[config.mk]
export PLATFORM = ihp-sg13g2
export DESIGN_NAME = qar_pwm
export DESIGN_NICKNAME = d
export VERILOG_FILES = /design/src/rtl/qar_pwm.sv
export SDC_FILE = /design/constraint.sdc
export NUM_CORES = 1
export LEC_CHECK = 0
export ABC_AREA = 1
export BUFFER_PORTS_ARGS = -buffer_cell sg13g2_buf_2
export CAP_MARGIN = 20
export CELL_PAD_IN_SITES_DETAIL_PLACEMENT = 0
export CELL_PAD_IN_SITES_GLOBAL_PLACEMENT = 1
export CORE_UTILIZATION = 49
export CTS_BUF_LIST = sg13g2_buf_4 sg13g2_buf_8 sg13g2_buf_16
export CTS_CLUSTER_SIZE = 7
export DETAILED_ROUTE_END_ITERATION = 10
export HOLD_SLACK_MARGIN = 0.03
export PLACE_DENSITY = 0.84
export RECOVER_POWER = 25
export SYNTH_ARGS = -nofsm -noshare
export SYNTH_HDL_FRONTEND = slang
export SYNTH_SLANG_ARGS = --single-unit
[constraint.sdc]
create_clock -name clk -period 3.84 [get_ports clk]
set_input_delay 0.768 -clock clk [delete_from_list [all_inputs] [get_ports clk]]
set_output_delay 0.768 -clock clk [all_outputs]
set_load 0.01 [all_outputs]
[src/rtl/qar_pwm.sv]
// qar_pwm: two-channel PWM timer on the QAR MMIO bus (word addressed).
// A shared prescaler and period counter drive two compare channels. PERIOD and
// DUTYn writes go to pending registers. The active copies reload from them at
// each period wrap, which keeps the outputs glitch-free.
//
// Ports:
//   clk, rst_n          clock, asynchronous active-low reset
//   write_en, read_en   register write / read strobes
//   addr_word [4:0]     register word offset
//   wdata [31:0]        write data
//   rdata [31:0]        combinational read data (0 if not reading or unmapped)
//   pwm0, pwm1          registered PWM outputs
//   irq                 wrap interrupt, IRQ_EN & IRQ_STATUS
module qar_pwm #(
    parameter int unsigned CNT_WIDTH   = 16,
    parameter int unsigned PRESC_WIDTH = 8
) (
    input  logic        clk,
    input  logic        rst_n,
    input  logic        write_en,
    input  logic        read_en,
    input  logic [4:0]  addr_word,
    input  logic [31:0] wdata,
    output logic [31:0] rdata,
    output logic        pwm0,
    output logic        pwm1,
    output logic        irq
);

    logic                   en_q, inv0_q, inv1_q;
    logic [PRESC_WIDTH-1:0] presc_q, pcnt_q;
    logic [CNT_WIDTH-1:0]   period_q, duty0_q, duty1_q;
    logic [CNT_WIDTH-1:0]   top_act_q, duty0_act_q, duty1_act_q, cnt_q;
    logic                   irq_en_q, irq_sts_q, irq_sts_d;
    logic                   pwm0_q, pwm1_q;
    logic                   tick, wrap, load_shadow, clr_sts;

    // Upper write-data bits beyond each field are ignored.
    logic unused_wdata;
    assign unused_wdata = ^wdata;

    assign tick        = en_q && (pcnt_q == presc_q);
    assign wrap        = tick && (cnt_q == top_act_q);
    // Reloading every cycle while disabled makes configuration before enable immediate.
    assign load_shadow = wrap || !en_q;
    assign clr_sts     = write_en && (addr_word == 5'd7) && wdata[0];

    // Programmable registers.
    always_ff @(posedge clk or negedge rst_n) begin
        if (!rst_n) begin
            en_q     <= 1'b0;
            inv0_q   <= 1'b0;
            inv1_q   <= 1'b0;
            presc_q  <= '0;
            period_q <= '0;
            duty0_q  <= '0;
            duty1_q  <= '0;
            irq_en_q <= 1'b0;
        end else if (write_en) begin
            case (addr_word)
                5'd0: begin
                    en_q   <= wdata[0];
                    inv0_q <= wdata[1];
                    inv1_q <= wdata[2];
                end
                5'd1:    presc_q  <= wdata[PRESC_WIDTH-1:0];
                5'd2:    period_q <= wdata[CNT_WIDTH-1:0];
                5'd3:    duty0_q  <= wdata[CNT_WIDTH-1:0];
                5'd4:    duty1_q  <= wdata[CNT_WIDTH-1:0];
                5'd6:    irq_en_q <= wdata[0];
                default: ;
            endcase
        end
    end

    // A wrap in the same cycle as a write-1-to-clear keeps the flag set.
    always_comb begin
        irq_sts_d = irq_sts_q;
        if (clr_sts) irq_sts_d = 1'b0;
        if (wrap)    irq_sts_d = 1'b1;
    end

    always_ff @(posedge clk or negedge rst_n) begin
        if (!rst_n) irq_sts_q <= 1'b0;
        else        irq_sts_q <= irq_sts_d;
    end

    // Active copies. A pending write on the wrap cycle is not visible here
    // until the following wrap.
    always_ff @(posedge clk or negedge rst_n) begin
        if (!rst_n) begin
            top_act_q   <= '0;
            duty0_act_q <= '0;
            duty1_act_q <= '0;
        end else if (load_shadow) begin
            top_act_q   <= period_q;
            duty0_act_q <= duty0_q;
            duty1_act_q <= duty1_q;
        end
    end

    // Prescaler and period counter are held at zero while disabled.
    always_ff @(posedge clk or negedge rst_n) begin
        if (!rst_n) begin
            pcnt_q <= '0;
            cnt_q  <= '0;
        end else if (!en_q) begin
            pcnt_q <= '0;
            cnt_q  <= '0;
        end else if (tick) begin
            pcnt_q <= '0;
            cnt_q  <= wrap ? '0 : cnt_q + CNT_WIDTH'(1);
        end else begin
            pcnt_q <= pcnt_q + PRESC_WIDTH'(1);
        end
    end

    // Outputs lag the counter by one clock. When disabled they sit at the INVn idle level.
    always_ff @(posedge clk or negedge rst_n) begin
        if (!rst_n) begin
            pwm0_q <= 1'b0;
            pwm1_q <= 1'b0;
        end else begin
            pwm0_q <= (en_q && (cnt_q < duty0_act_q)) ^ inv0_q;
            pwm1_q <= (en_q && (cnt_q < duty1_act_q)) ^ inv1_q;
        end
    end

    assign pwm0 = pwm0_q;
    assign pwm1 = pwm1_q;
    assign irq  = irq_en_q & irq_sts_q;

    always_comb begin
        rdata = '0;
        if (read_en) begin
            case (addr_word)
                5'd0:    rdata = {29'd0, inv1_q, inv0_q, en_q};
                5'd1:    rdata = 32'(presc_q);
                5'd2:    rdata = 32'(period_q);
                5'd3:    rdata = 32'(duty0_q);
                5'd4:    rdata = 32'(duty1_q);
                5'd5:    rdata = 32'(cnt_q);
                5'd6:    rdata = {31'd0, irq_en_q};
                5'd7:    rdata = {31'd0, irq_sts_q};
                default: rdata = '0;
            endcase
        end
    end

endmodule
### Word-level counts from Yosys, hierarchy flattened

Cells that the tools add are included.

| storage, ports and cells | value |
|---|---|
| register bits | 135 |
| latch bits | 0 |
| memory bits (writable) | 0 |
| bits in read-only memories | 0 |
| bits of input ports | 41 |
| word-level logic and storage cells | 58 |
| memories kept | 0 |

| cells by class | value |
|---|---|
| add/subtract/negate cells | 2 |
| multipliers | 0 |
| divide/modulo/power cells | 0 |
| order comparisons | 2 |
| equal/unequal tests | 10 |
| shifts and indexed selects | 0 |
| multiplexer cells | 9 |
| bitwise gates (word level) | 3 |
| reduce and logical (&&, ||, !) cells | 16 |

Operators with widths:

| operator | count |
|---|---|
| one-hot mux 16 bit (8 select lines) | 1 |
| two-way mux 16 bit | 4 |
| less-than comparator 16 bit | 2 |
| == test 5 x 3 -> 1 bit (second input constant) | 4 |
| adder 16 x 1 -> 16 bit (second input constant) | 1 |
| == test 16 bit | 1 |
| two-way mux 8 bit | 2 |
| AND reduction 2 bit | 6 |
| == test 5 x 2 -> 1 bit (second input constant) | 2 |
| adder 8 x 1 -> 8 bit (second input constant) | 1 |
| == test 8 bit | 1 |
| logical AND 1 bit | 6 |
| == test 5 x 1 -> 1 bit (second input constant) | 1 |
| logical NOT 5 bit | 1 |
| two-way mux 1 bit | 2 |
| != test 2 x 1 -> 1 bit (second input constant) | 1 |
| nonzero test 2 bit | 1 |
| bitwise XOR 1 bit | 2 |
| AND 1 bit | 1 |
| logical NOT 1 bit | 1 |
| logical OR 1 bit | 1 |

### Logic depth before layout (Yosys ltp)

Gate-level depths: netlist of the first run.

| logic depth | value |
|---|---|
| depth in word-level cells | 6 |
| depth in mapped cells | 16 |

### Least setup slack after synthesis of the first run

No wires, ideal clock.

| timing path | value |
|---|---|
| kind | input to output |
| start | input port addr_word[4] |
| end | output port rdata[1] |
| arrival time | 1.552 ns |
| required time | 3.072 ns |
| setup slack | 1.520 ns |
| stages on the path | 8 |
| buffers on the path | 2 |
| cells stage by stage | nor2_1 and2_1 buf_1 nand2_1 inv_1 buf_1 a221oi_1 a21oi_1 |

| between the ends | value |
|---|---|
| longest elaborated chain between the ends | 3 |
| elaborated cells between the ends (all ways) | 10 |

RTL lines:

| item | line | text |
|---|---|---|
| start: declaration | 22 | `input logic [4:0] addr_word,` |
| == test 5 x 3 -> 1 bit, or another cell as far along | 136 | `case (addr_word)` |
| one-hot mux 16 bit (8 select lines) * | 136 |  |
| two-way mux 16 bit * | 135 | `if (read_en) begin` |
| end: declaration | 24 | `output logic [31:0] rdata,` |

Every way passes the cells marked *; elsewhere a longest branch is shown, timed or not.

### Worst setup path in the final report of the first run

| timing path | value |
|---|---|
| start | input port addr_word[4] |
| end | output port rdata[15] |

Same word-level chain as after synthesis.

==> results of run 1 <==
==> flip-flops by register name (all words and copies together) (netlist names) <==
name	count
inv0_q	1
duty1_act_q	16
duty0_q	16
pcnt_q	8
pwm0	1
duty0_act_q	16
duty1_q	16
top_act_q	16
inv1_q	1
irq_sts_q	1
cnt_q	16
period_q	16
irq_en_q	1
pwm1	1
en_q	1
presc_q	8
==> cells in the mapped netlist (all sizes together) <==
cell | number | area, sq um
inv | 82 | 451.8
nor4 | 5 | 76.20
nand3 | 19 | 172.4
nor3 | 26 | 257.6
tielo | 1 | 7.258
nand4 | 4 | 43.55
nand2 | 161 | 1183
buf | 58 | 589.7
a221oi | 8 | 116.1
nor2b | 7 | 63.50
xnor2 | 16 | 232.2
nand2b | 3 | 27.22
nor2 | 53 | 391.9
and2 | 8 | 72.58
a21oi | 22 | 199.6
xor2 | 4 | 58.06
a22oi | 44 | 477.3
o21ai | 94 | 852.8
dfrbpq | 135 | 6613
mux2 | 25 | 453.6
==> power by group <==
part	internal, W	switching, W
logic	0.000190	0.000262
registers	0.00225	0.000137
clock network	0.00124	0.000515
total	0.00368	0.000913
==> worst min-delay path by stage <==
stage                                 from                endpoint
floorplan              pcnt_q[0]$_DFF_PN0_     pcnt_q[0]$_DFF_PN0_
global placement    presc_q[1]$_DFFE_PN0P_  presc_q[1]$_DFFE_PN0P_
detailed placement  presc_q[1]$_DFFE_PN0P_  presc_q[1]$_DFFE_PN0P_
CTS                 presc_q[1]$_DFFE_PN0P_  presc_q[1]$_DFFE_PN0P_
global route            inv1_q$_DFFE_PN0P_      inv1_q$_DFFE_PN0P_
finish                  inv0_q$_DFFE_PN0P_          pwm0$_DFF_PN0_
==> worst min-delay path: stages (launching register included) <==
cell and delay (ns):
sg13g2_dfrbpq_1 0.19, sg13g2_nand2_1 0.04, sg13g2_nand2_1 0.04
==> cell type report <==
cell class | instances | area, sq um
sequential | 135 | 6613
clock buffer | 49 | 1504
clock inverter | 7 | 38.10
inverter | 82 | 451.8
multi-input combinational | 499 | 4679
tie | 16 | 116.1
timing repair buffer | 104 | 829.2
fill | 1291 | 10320
==> per-stage QoR <==
| step | hold slack, ns | area (sq um) | cells | worst slack, ns | total power [W] |
|---|---|---|---|---|---|
| CTS | 0.3036 | 14240 | 892 | 0.9991 | 0.004603 |
| floorplan | 0.2677 | 12450 | 790 | 1.520 | 0.002682 |
| finish | 0.3002 | 14230 | 892 | 0.9773 | 0.004596 |
| global route | 0.3142 | 14230 | 892 | 0.8646 | 0.004750 |
| global placement | 0.2794 | 12700 | 836 | 1.019 | 0.002825 |
| detailed placement | 0.2823 | 12700 | 836 | 1.003 | 0.002849 |
==> cell families after synthesis <==
kind of cell,synth area share
and+or+nand+nor,0.1854
AOI/OAI and AO/OA,0.1334
buffers and inverters,0.08440
DFF,0.5359
muxes,0.03676
xor gates and xnor gates,0.02353
other,0.0005881
==> per-layer routing <==
| layer | GRT usage | up-vias | part of all wire |
|---|---|---|---|
| Metal1 | - | 2878 | - |
| Metal2 | 0.2159 | 2605 | 0.52 |
| Metal4 | 0.002371 | 0 | 0.032 |
| Metal5 | 0 | - | 0 |
| Metal3 | 0.1475 | 130 | 0.45 |
==> reports/results.txt, run 1 <==
final global-route overflow total - 0
nets - 928
WP buf/inv - 5
most frequent cells in the layout - sg13g2_nand2_1 (157), sg13g2_dfrbpq_1 (135), sg13g2_o21ai_1 (94)
total global routing track utilization - 0.08976
delay of the slowest cell on the worst path - 0.25 ns
most common cell after layout, fill and taps aside - sg13g2_nand2_1
RePlAce Congestion - 0.5325
Setup-failing EPs final - 0
Tightest Pin Transition - 0.2789 ns
count of cell instances traversed by the critical path - 9
most used cell, CP - sg13g2_buf_1
fraction of the cycle the final worst path needs - 0.7455
count of input and output buffers - 43
Seq/Total Area, Yosys - 0.5359
TritonCTS clock tree - done
data arrival time of the worst path - 2.09 ns
number of stages on the worst hold path - 2
sum of routed wire length over all layers - 24.77 mm
Crit. End Element - output port
maximum fanout along the worst path - 8
sinks on the clock net - 135
Metal2 WL - 12.82 mm
worst endpoint required time - 3.07 ns
Hold-fix buffers, CTS - 0
unrepaired setup endpoints after global routing - false
critical-path cell list - buf_1 -> nor3_1 -> nand2_1 -> inv_2 -> buf_1 -> buf_1 -> a22oi_1 -> a21oi_1 -> buf_2
Slew Limit Fails - 0
slowest stage cell, crit path - sg13g2_nor3_1
worst IR drop on VDD - 15210 uV
number of H-tree levels - 5
Pre-antenna DRT Iters - 4
minimum setup slack among reg-to-reg paths - 1.59 ns
worst reg-to-reg path cell count - 12
initial standard-cell utilization of the core - 0.5027
Power Density - 323.0 nW/um^2
total of cells resized after clock tree synthesis - 0
clock period minus worst slack - 2.863 ns
Static Leakage - 734.4 nW
clock tree buffer depth - 3
total negative slack for setup checks - 0 ns
total inserted antenna cells - 0
Yosys warning total - 1
row count - 41
Crit Reg-Reg Startpoint - cnt_q[3]$_DFFE_PN0P_
Die Span Y - 193.7 microns
clock root cell - sg13g2_buf_8
detailed-route wire length per cell - 27.77 microns
Final Hold Viols - 0
Metal4 wire len - 786 microns
worst min-delay path class - flop to flop
total vias in the final route - 5613
fraction of final layout cells sized beyond drive strength 1 - 0.1166
number of maximum-capacitance violations - 0
Core Area - 24550 sq um
syn avg cell area - 15.92 sq um
synth unique cells - 28
Setup Fix Bufs, Post-CTS - 0
initial antenna violation count - 0
vias in the first global route - 5776
Metal3 routed wirelength - 11.16 mm
number of well taps - 0
Worst setup endpoint - rdata[15]
average vias per placed instance - 6.293
area added between synthesis and finish - 15.32%
register clock-pin slew on the reported worst setup and hold paths - 0.02 ns
dominant delay contributor by cell family on the critical path - buffers and inverters
worst-case clock skew - 0.01367 ns
drt drc - 0
1st-iter DRT viols - 286
Worst setup SP type - input port
area of the mapped netlist - 12340 sq um
violations in the final reports - max-fanout violations
half-perimeter wire length of the detailed placement result - 18.94 mm
pins over their fanout limit - 1
die boundary width - 193.7 microns
remaining number of nets flagged by the antenna check after routing - 0
CTS Buf Count - 49
I/O pin count - 76
largest net degree at the start of global routing - 17
Post-Synthesis Cells - 775
area of the die - 37520 sq um
status - finished with violations
capture point of the worst reg-to-reg path - duty0_act_q[12]$_DFFE_PN0P_
highest achievable clock rate - 349.3 MHz
flop and latch count out of synthesis - 135
Final Core Density - 0.5797
start point of the critical path - addr_word[4]
global-route wire length before repair - 38.48 mm
worst relative slew slack - 0.8888
clock latency reported for the late side of the worst-skew pair - 0.37 ns
kind of critical path - input port to output port
No activity file was read; power rests on OpenSTA's default activity.
==> inputs of run 2 (changes only) <==
ABC_AREA = 0   (was 1)
CORE_UTILIZATION = 44   (was 49)
PLACE_DENSITY = 0.77   (was 0.84)
clock period = 2.6 ns   (was 3.84 ns; I/O delays follow)
==> run 2 against run 1 <==
The run still ends with max-fanout violations unresolved. Critical path type unchanged. Largest cell class unchanged. Synthesized cell count fell by 16%. Worst hold slack improved by 0.0070 ns. Highest routed layer unchanged. Sequential power rose by 51%. Count of clock-buffer cells in the layout did not move. Core utilization fell by 6.3 points.
==> reports/results.txt, run 2 <==
Static Leakage - 952.5 nW (+30%)
most common cell after layout, fill and taps aside - sg13g2_dfrbpq_1
worst reg-to-reg path cell count - 11 (-1)
Crit Reg-Reg Startpoint - presc_q[7]$_DFFE_PN0P_
Die Span Y - 204.1 microns (+5.4%)
average vias per placed instance - 6.542 (+4.0%)
sinks on the clock net - 135 (unchanged)
clock period minus worst slack - 2.208 ns
highest achievable clock rate - 453.0 MHz
number of inserted filler cells in the final layout - 1499 (+16%)
switching power share of the total - 0.1905 (-0.008220)
CTS Buf Count - 49 (unchanged)
number of stages on the worst hold path - 1 (-1)
sum of routed wire length over all layers - 24.25 mm (-2.1%)
Pre-antenna DRT Iters - 4 (unchanged)
vias in the first global route - 5195 (-10%)
Pint - 0.005626 W (+53%)
data arrival time of the worst path - 1.69 ns (-0.40 ns)
total inserted antenna cells - 0 (unchanged)
post-layout total power - 0.006951 W (+51%)
Tightest Pin Transition - 0.3737 ns (+0.09487 ns)
worst relative slew slack - 0.8510 (-0.03784)
total global routing track utilization - 0.08018 (-0.009579)
status - finished with violations
Setup-failing EPs final - 0 (unchanged)
Power Density - 479.7 nW/um^2 (+49%)
fraction of the cycle the final worst path needs - 0.8491
synth unique cells - 32 (+14%)
Metal4 wire len - 449 microns (-43%)
proportion of netlist area held by the largest area contributor - 0.5256 (-0.01039)
placed cells - 702 (-16%)
area of the die - 41670 sq um (+11%)
number of well taps - 0 (unchanged)
fraction of final layout cells sized beyond drive strength 1 - 0.1319 (+0.01533)
worst-case clock skew - 0.01042 ns (-0.003249 ns)
number of H-tree levels - 5 (unchanged)
power share of the combinational group - 0.111 (+0.013)
final global-route overflow total - 0 (unchanged)
Yosys warning total - 1 (unchanged)
nets - 794 (-14%)
most numerous cell in the Yosys netlist - sg13g2_dfrbpq_1
drt drc - 0 (unchanged)
TritonCTS clock tree - done
Metal2 WL - 13.18 mm (+2.8%)
worst min-delay path startpoint - inv0_q$_DFFE_PN0P_
end point of the most critical hold path - pwm0$_DFF_PN0_
Hold-fix buffers, CTS - 0 (unchanged)
Crit. End Element - output port
most frequent cells in the layout - sg13g2_dfrbpq_1 (135), sg13g2_mux2_1 (109), sg13g2_buf_1 (56)
Final Core Density - 0.5171 (-0.06265)
start point of the critical path - addr_word[0]
maximum fanout along the worst path - 8 (unchanged)
Worst setup SP type - input port
I/O pin count - 76 (unchanged)
1st-iter DRT viols - 223 (-22%)
number of maximum-capacitance violations - 0 (unchanged)
register area - 6613 sq um (unchanged)
area of the mapped netlist - 12580 sq um (+2.0%)
clock root cell - sg13g2_buf_8
clock latency reported for the late side of the worst-skew pair - 0.37 ns (about the same)
total of cells resized after clock tree synthesis - 0 (unchanged)
Slew Limit Fails - 0 (unchanged)
Clock power frac - 0.371 (-0.011)
Main synth FF type - sg13g2_dfrbpq_1
syn avg cell area - 19.42 sq um (+22%)
clock tree buffer depth - 3 (unchanged)
Final Hold Viols - 0 (unchanged)
Core Area - 28020 sq um (+14%)
minimum setup slack among reg-to-reg paths - 0.44 ns (-1.15 ns)
area added between synthesis and finish - 15.14%
Seq/Total Area, Yosys - 0.5256 (-0.01039)
row count - 44 (+7.3%)
detailed-route wire length per cell - 31.99 microns (+15%)
initial antenna violation count - 0 (unchanged)
count of input and output buffers - 43 (unchanged)
violations in the final reports - max-fanout violations
Metal3 routed wirelength - 10.62 mm (-4.9%)
remaining number of nets flagged by the antenna check after routing - 0 (unchanged)
global-route wire length before repair - 37.79 mm (-1.8%)
Setup Fix Bufs, Post-CTS - 0 (unchanged)
kind of critical path - input port to output port
top cell types by occurrence after synthesis - sg13g2_dfrbpq_1 (135), sg13g2_mux2_1 (109), sg13g2_buf_1 (45)
half-perimeter wire length of the detailed placement result - 18.23 mm (-3.8%)
Synth area leaders - sg13g2_dfrbpq_1 (53%), sg13g2_mux2_1 (16%), sg13g2_xor2_1 (3.3%)
RePlAce Congestion - 0.5099 (-4.2%)
sequential cell fraction of total power - 0.519 (about the same)
final cell count without fillers - 758 (-15%)
capture point of the worst reg-to-reg path - duty0_act_q[3]$_DFFE_PN0P_
worst IR drop on VDD - 10730 uV (-29%)
largest net degree at the start of global routing - 17 (unchanged)
Switching Power - 0.001324 W (+45%)
worst min-delay path class - flop to flop
Post-Synthesis Cells - 648 (-16%)
flop and latch count out of synthesis - 135 (unchanged)
area of the multi-input gates - 5240 sq um (+12%)
die boundary width - 204.1 microns (+5.4%)
total vias in the final route - 4959 (-12%)
pins over their fanout limit - 1 (unchanged)
initial standard-cell utilization of the core - 0.4491 (-0.05363)
worst endpoint required time - 2.08 ns (-0.99 ns)
total negative slack for setup checks - 0 ns (unchanged)
final worst setup slack - 0.3925 ns (-0.5848 ns)
register clock-pin slew on the reported worst setup and hold paths - 0.03 ns (about the same)
biggest area consumer among synthesized cells - sg13g2_dfrbpq_1
worst setup slack after placement - 0.3773 ns (-0.6262 ns)
unrepaired setup endpoints after global routing - false
run 2: cell types whose count changed in the layout (fill, tap and decap cells not counted), moves of 15 or more:
| cell | before | now |
|---|---|---|
| sg13g2_nand2_1 | 157 | 33 |
| sg13g2_mux2_1 | 25 | 109 |
| sg13g2_o21ai_1 | 94 | 20 |
| sg13g2_inv_1 | 86 | 37 |
| sg13g2_nor2_1 | 51 | 26 |
| sg13g2_xor2_1 | 4 | 29 |
| sg13g2_a22oi_1 | 44 | 24 |
| sg13g2_nor2b_1 | 7 | 27 |
| sg13g2_and2_1 | 8 | 25 |
| sg13g2_nand2b_1 | 3 | 18 |
| sg13g2_nor3_1 | 23 | 8 |
run 2: metal layers:
layer / part of all wire / global-route usage
Metal5: 0 / 0
Metal3: 0.44 / 0.1247
Metal4: 0.019 / 0.0007476
Metal2: 0.54 / 0.2039
run 2: cells by family (layout without fill, tap and decap cells):
family / Yosys count / count (layout) / share of synthesized area
simple gates: 186 / 186 / 0.1341
xor+xnor: 50 / 50 / 0.05767
mux: 110 / 110 / 0.1602
buf+inv: 92 / 187 / 0.05753
flops: 135 / 135 / 0.5256
compound gates: 74 / 74 / 0.06438
other cells: 1 / 16 / 0.0005767
run 2: final cells by class:
cell class              instances  share of cell area
clock inverters                 7            0.002630
inverters                      30             0.01127
flip-flops and latches        135              0.4564
multi-input cells             420              0.3616
repair buffers                101             0.05622
tie cells                      16            0.008014
clock buffers                  49              0.1038
run 2: critical path: stages:
cell             delay [ns]
sg13g2_buf_2           0.07
sg13g2_buf_1           0.14
sg13g2_nor2_1          0.13
sg13g2_nor2b_1         0.17
sg13g2_buf_1           0.25
sg13g2_a22oi_1         0.11
sg13g2_inv_1           0.04
sg13g2_a221oi_1        0.04
sg13g2_nor2b_1         0.10
sg13g2_buf_2           0.11
run 2: through the flow:
step                cell area (sq um)  hold slack [ns]
floorplan                       12690           0.2681
global placement                12950           0.2874
detailed placement              12950           0.2970
CTS                             14500           0.3075
global route                    14490           0.3231
finish                          14490           0.3072
run 2: power groups by stage:
stage          Clock (W)  Sequential [W]  Combinational, W
2_1_floorplan          0         0.00353          0.000604
3_3_place_gp           0         0.00361          0.000740
3_5_place_dp           0         0.00363          0.000763
4_1_cts          0.00259         0.00361          0.000769
5_1_grt          0.00269         0.00365          0.000840
6_report         0.00258         0.00361          0.000769
run 2: worst max path at each step:
stage,to,slack [ns]
2_1_floorplan,rdata[10],0.56
3_3_place_gp,rdata[8],0.41
3_5_place_dp,duty0_act_q[3]$_DFFE_PN0P_,0.38
4_1_cts,duty0_act_q[3]$_DFFE_PN0P_,0.36
5_1_grt,duty0_act_q[3]$_DFFE_PN0P_,0.21
6_report,rdata[14],0.39
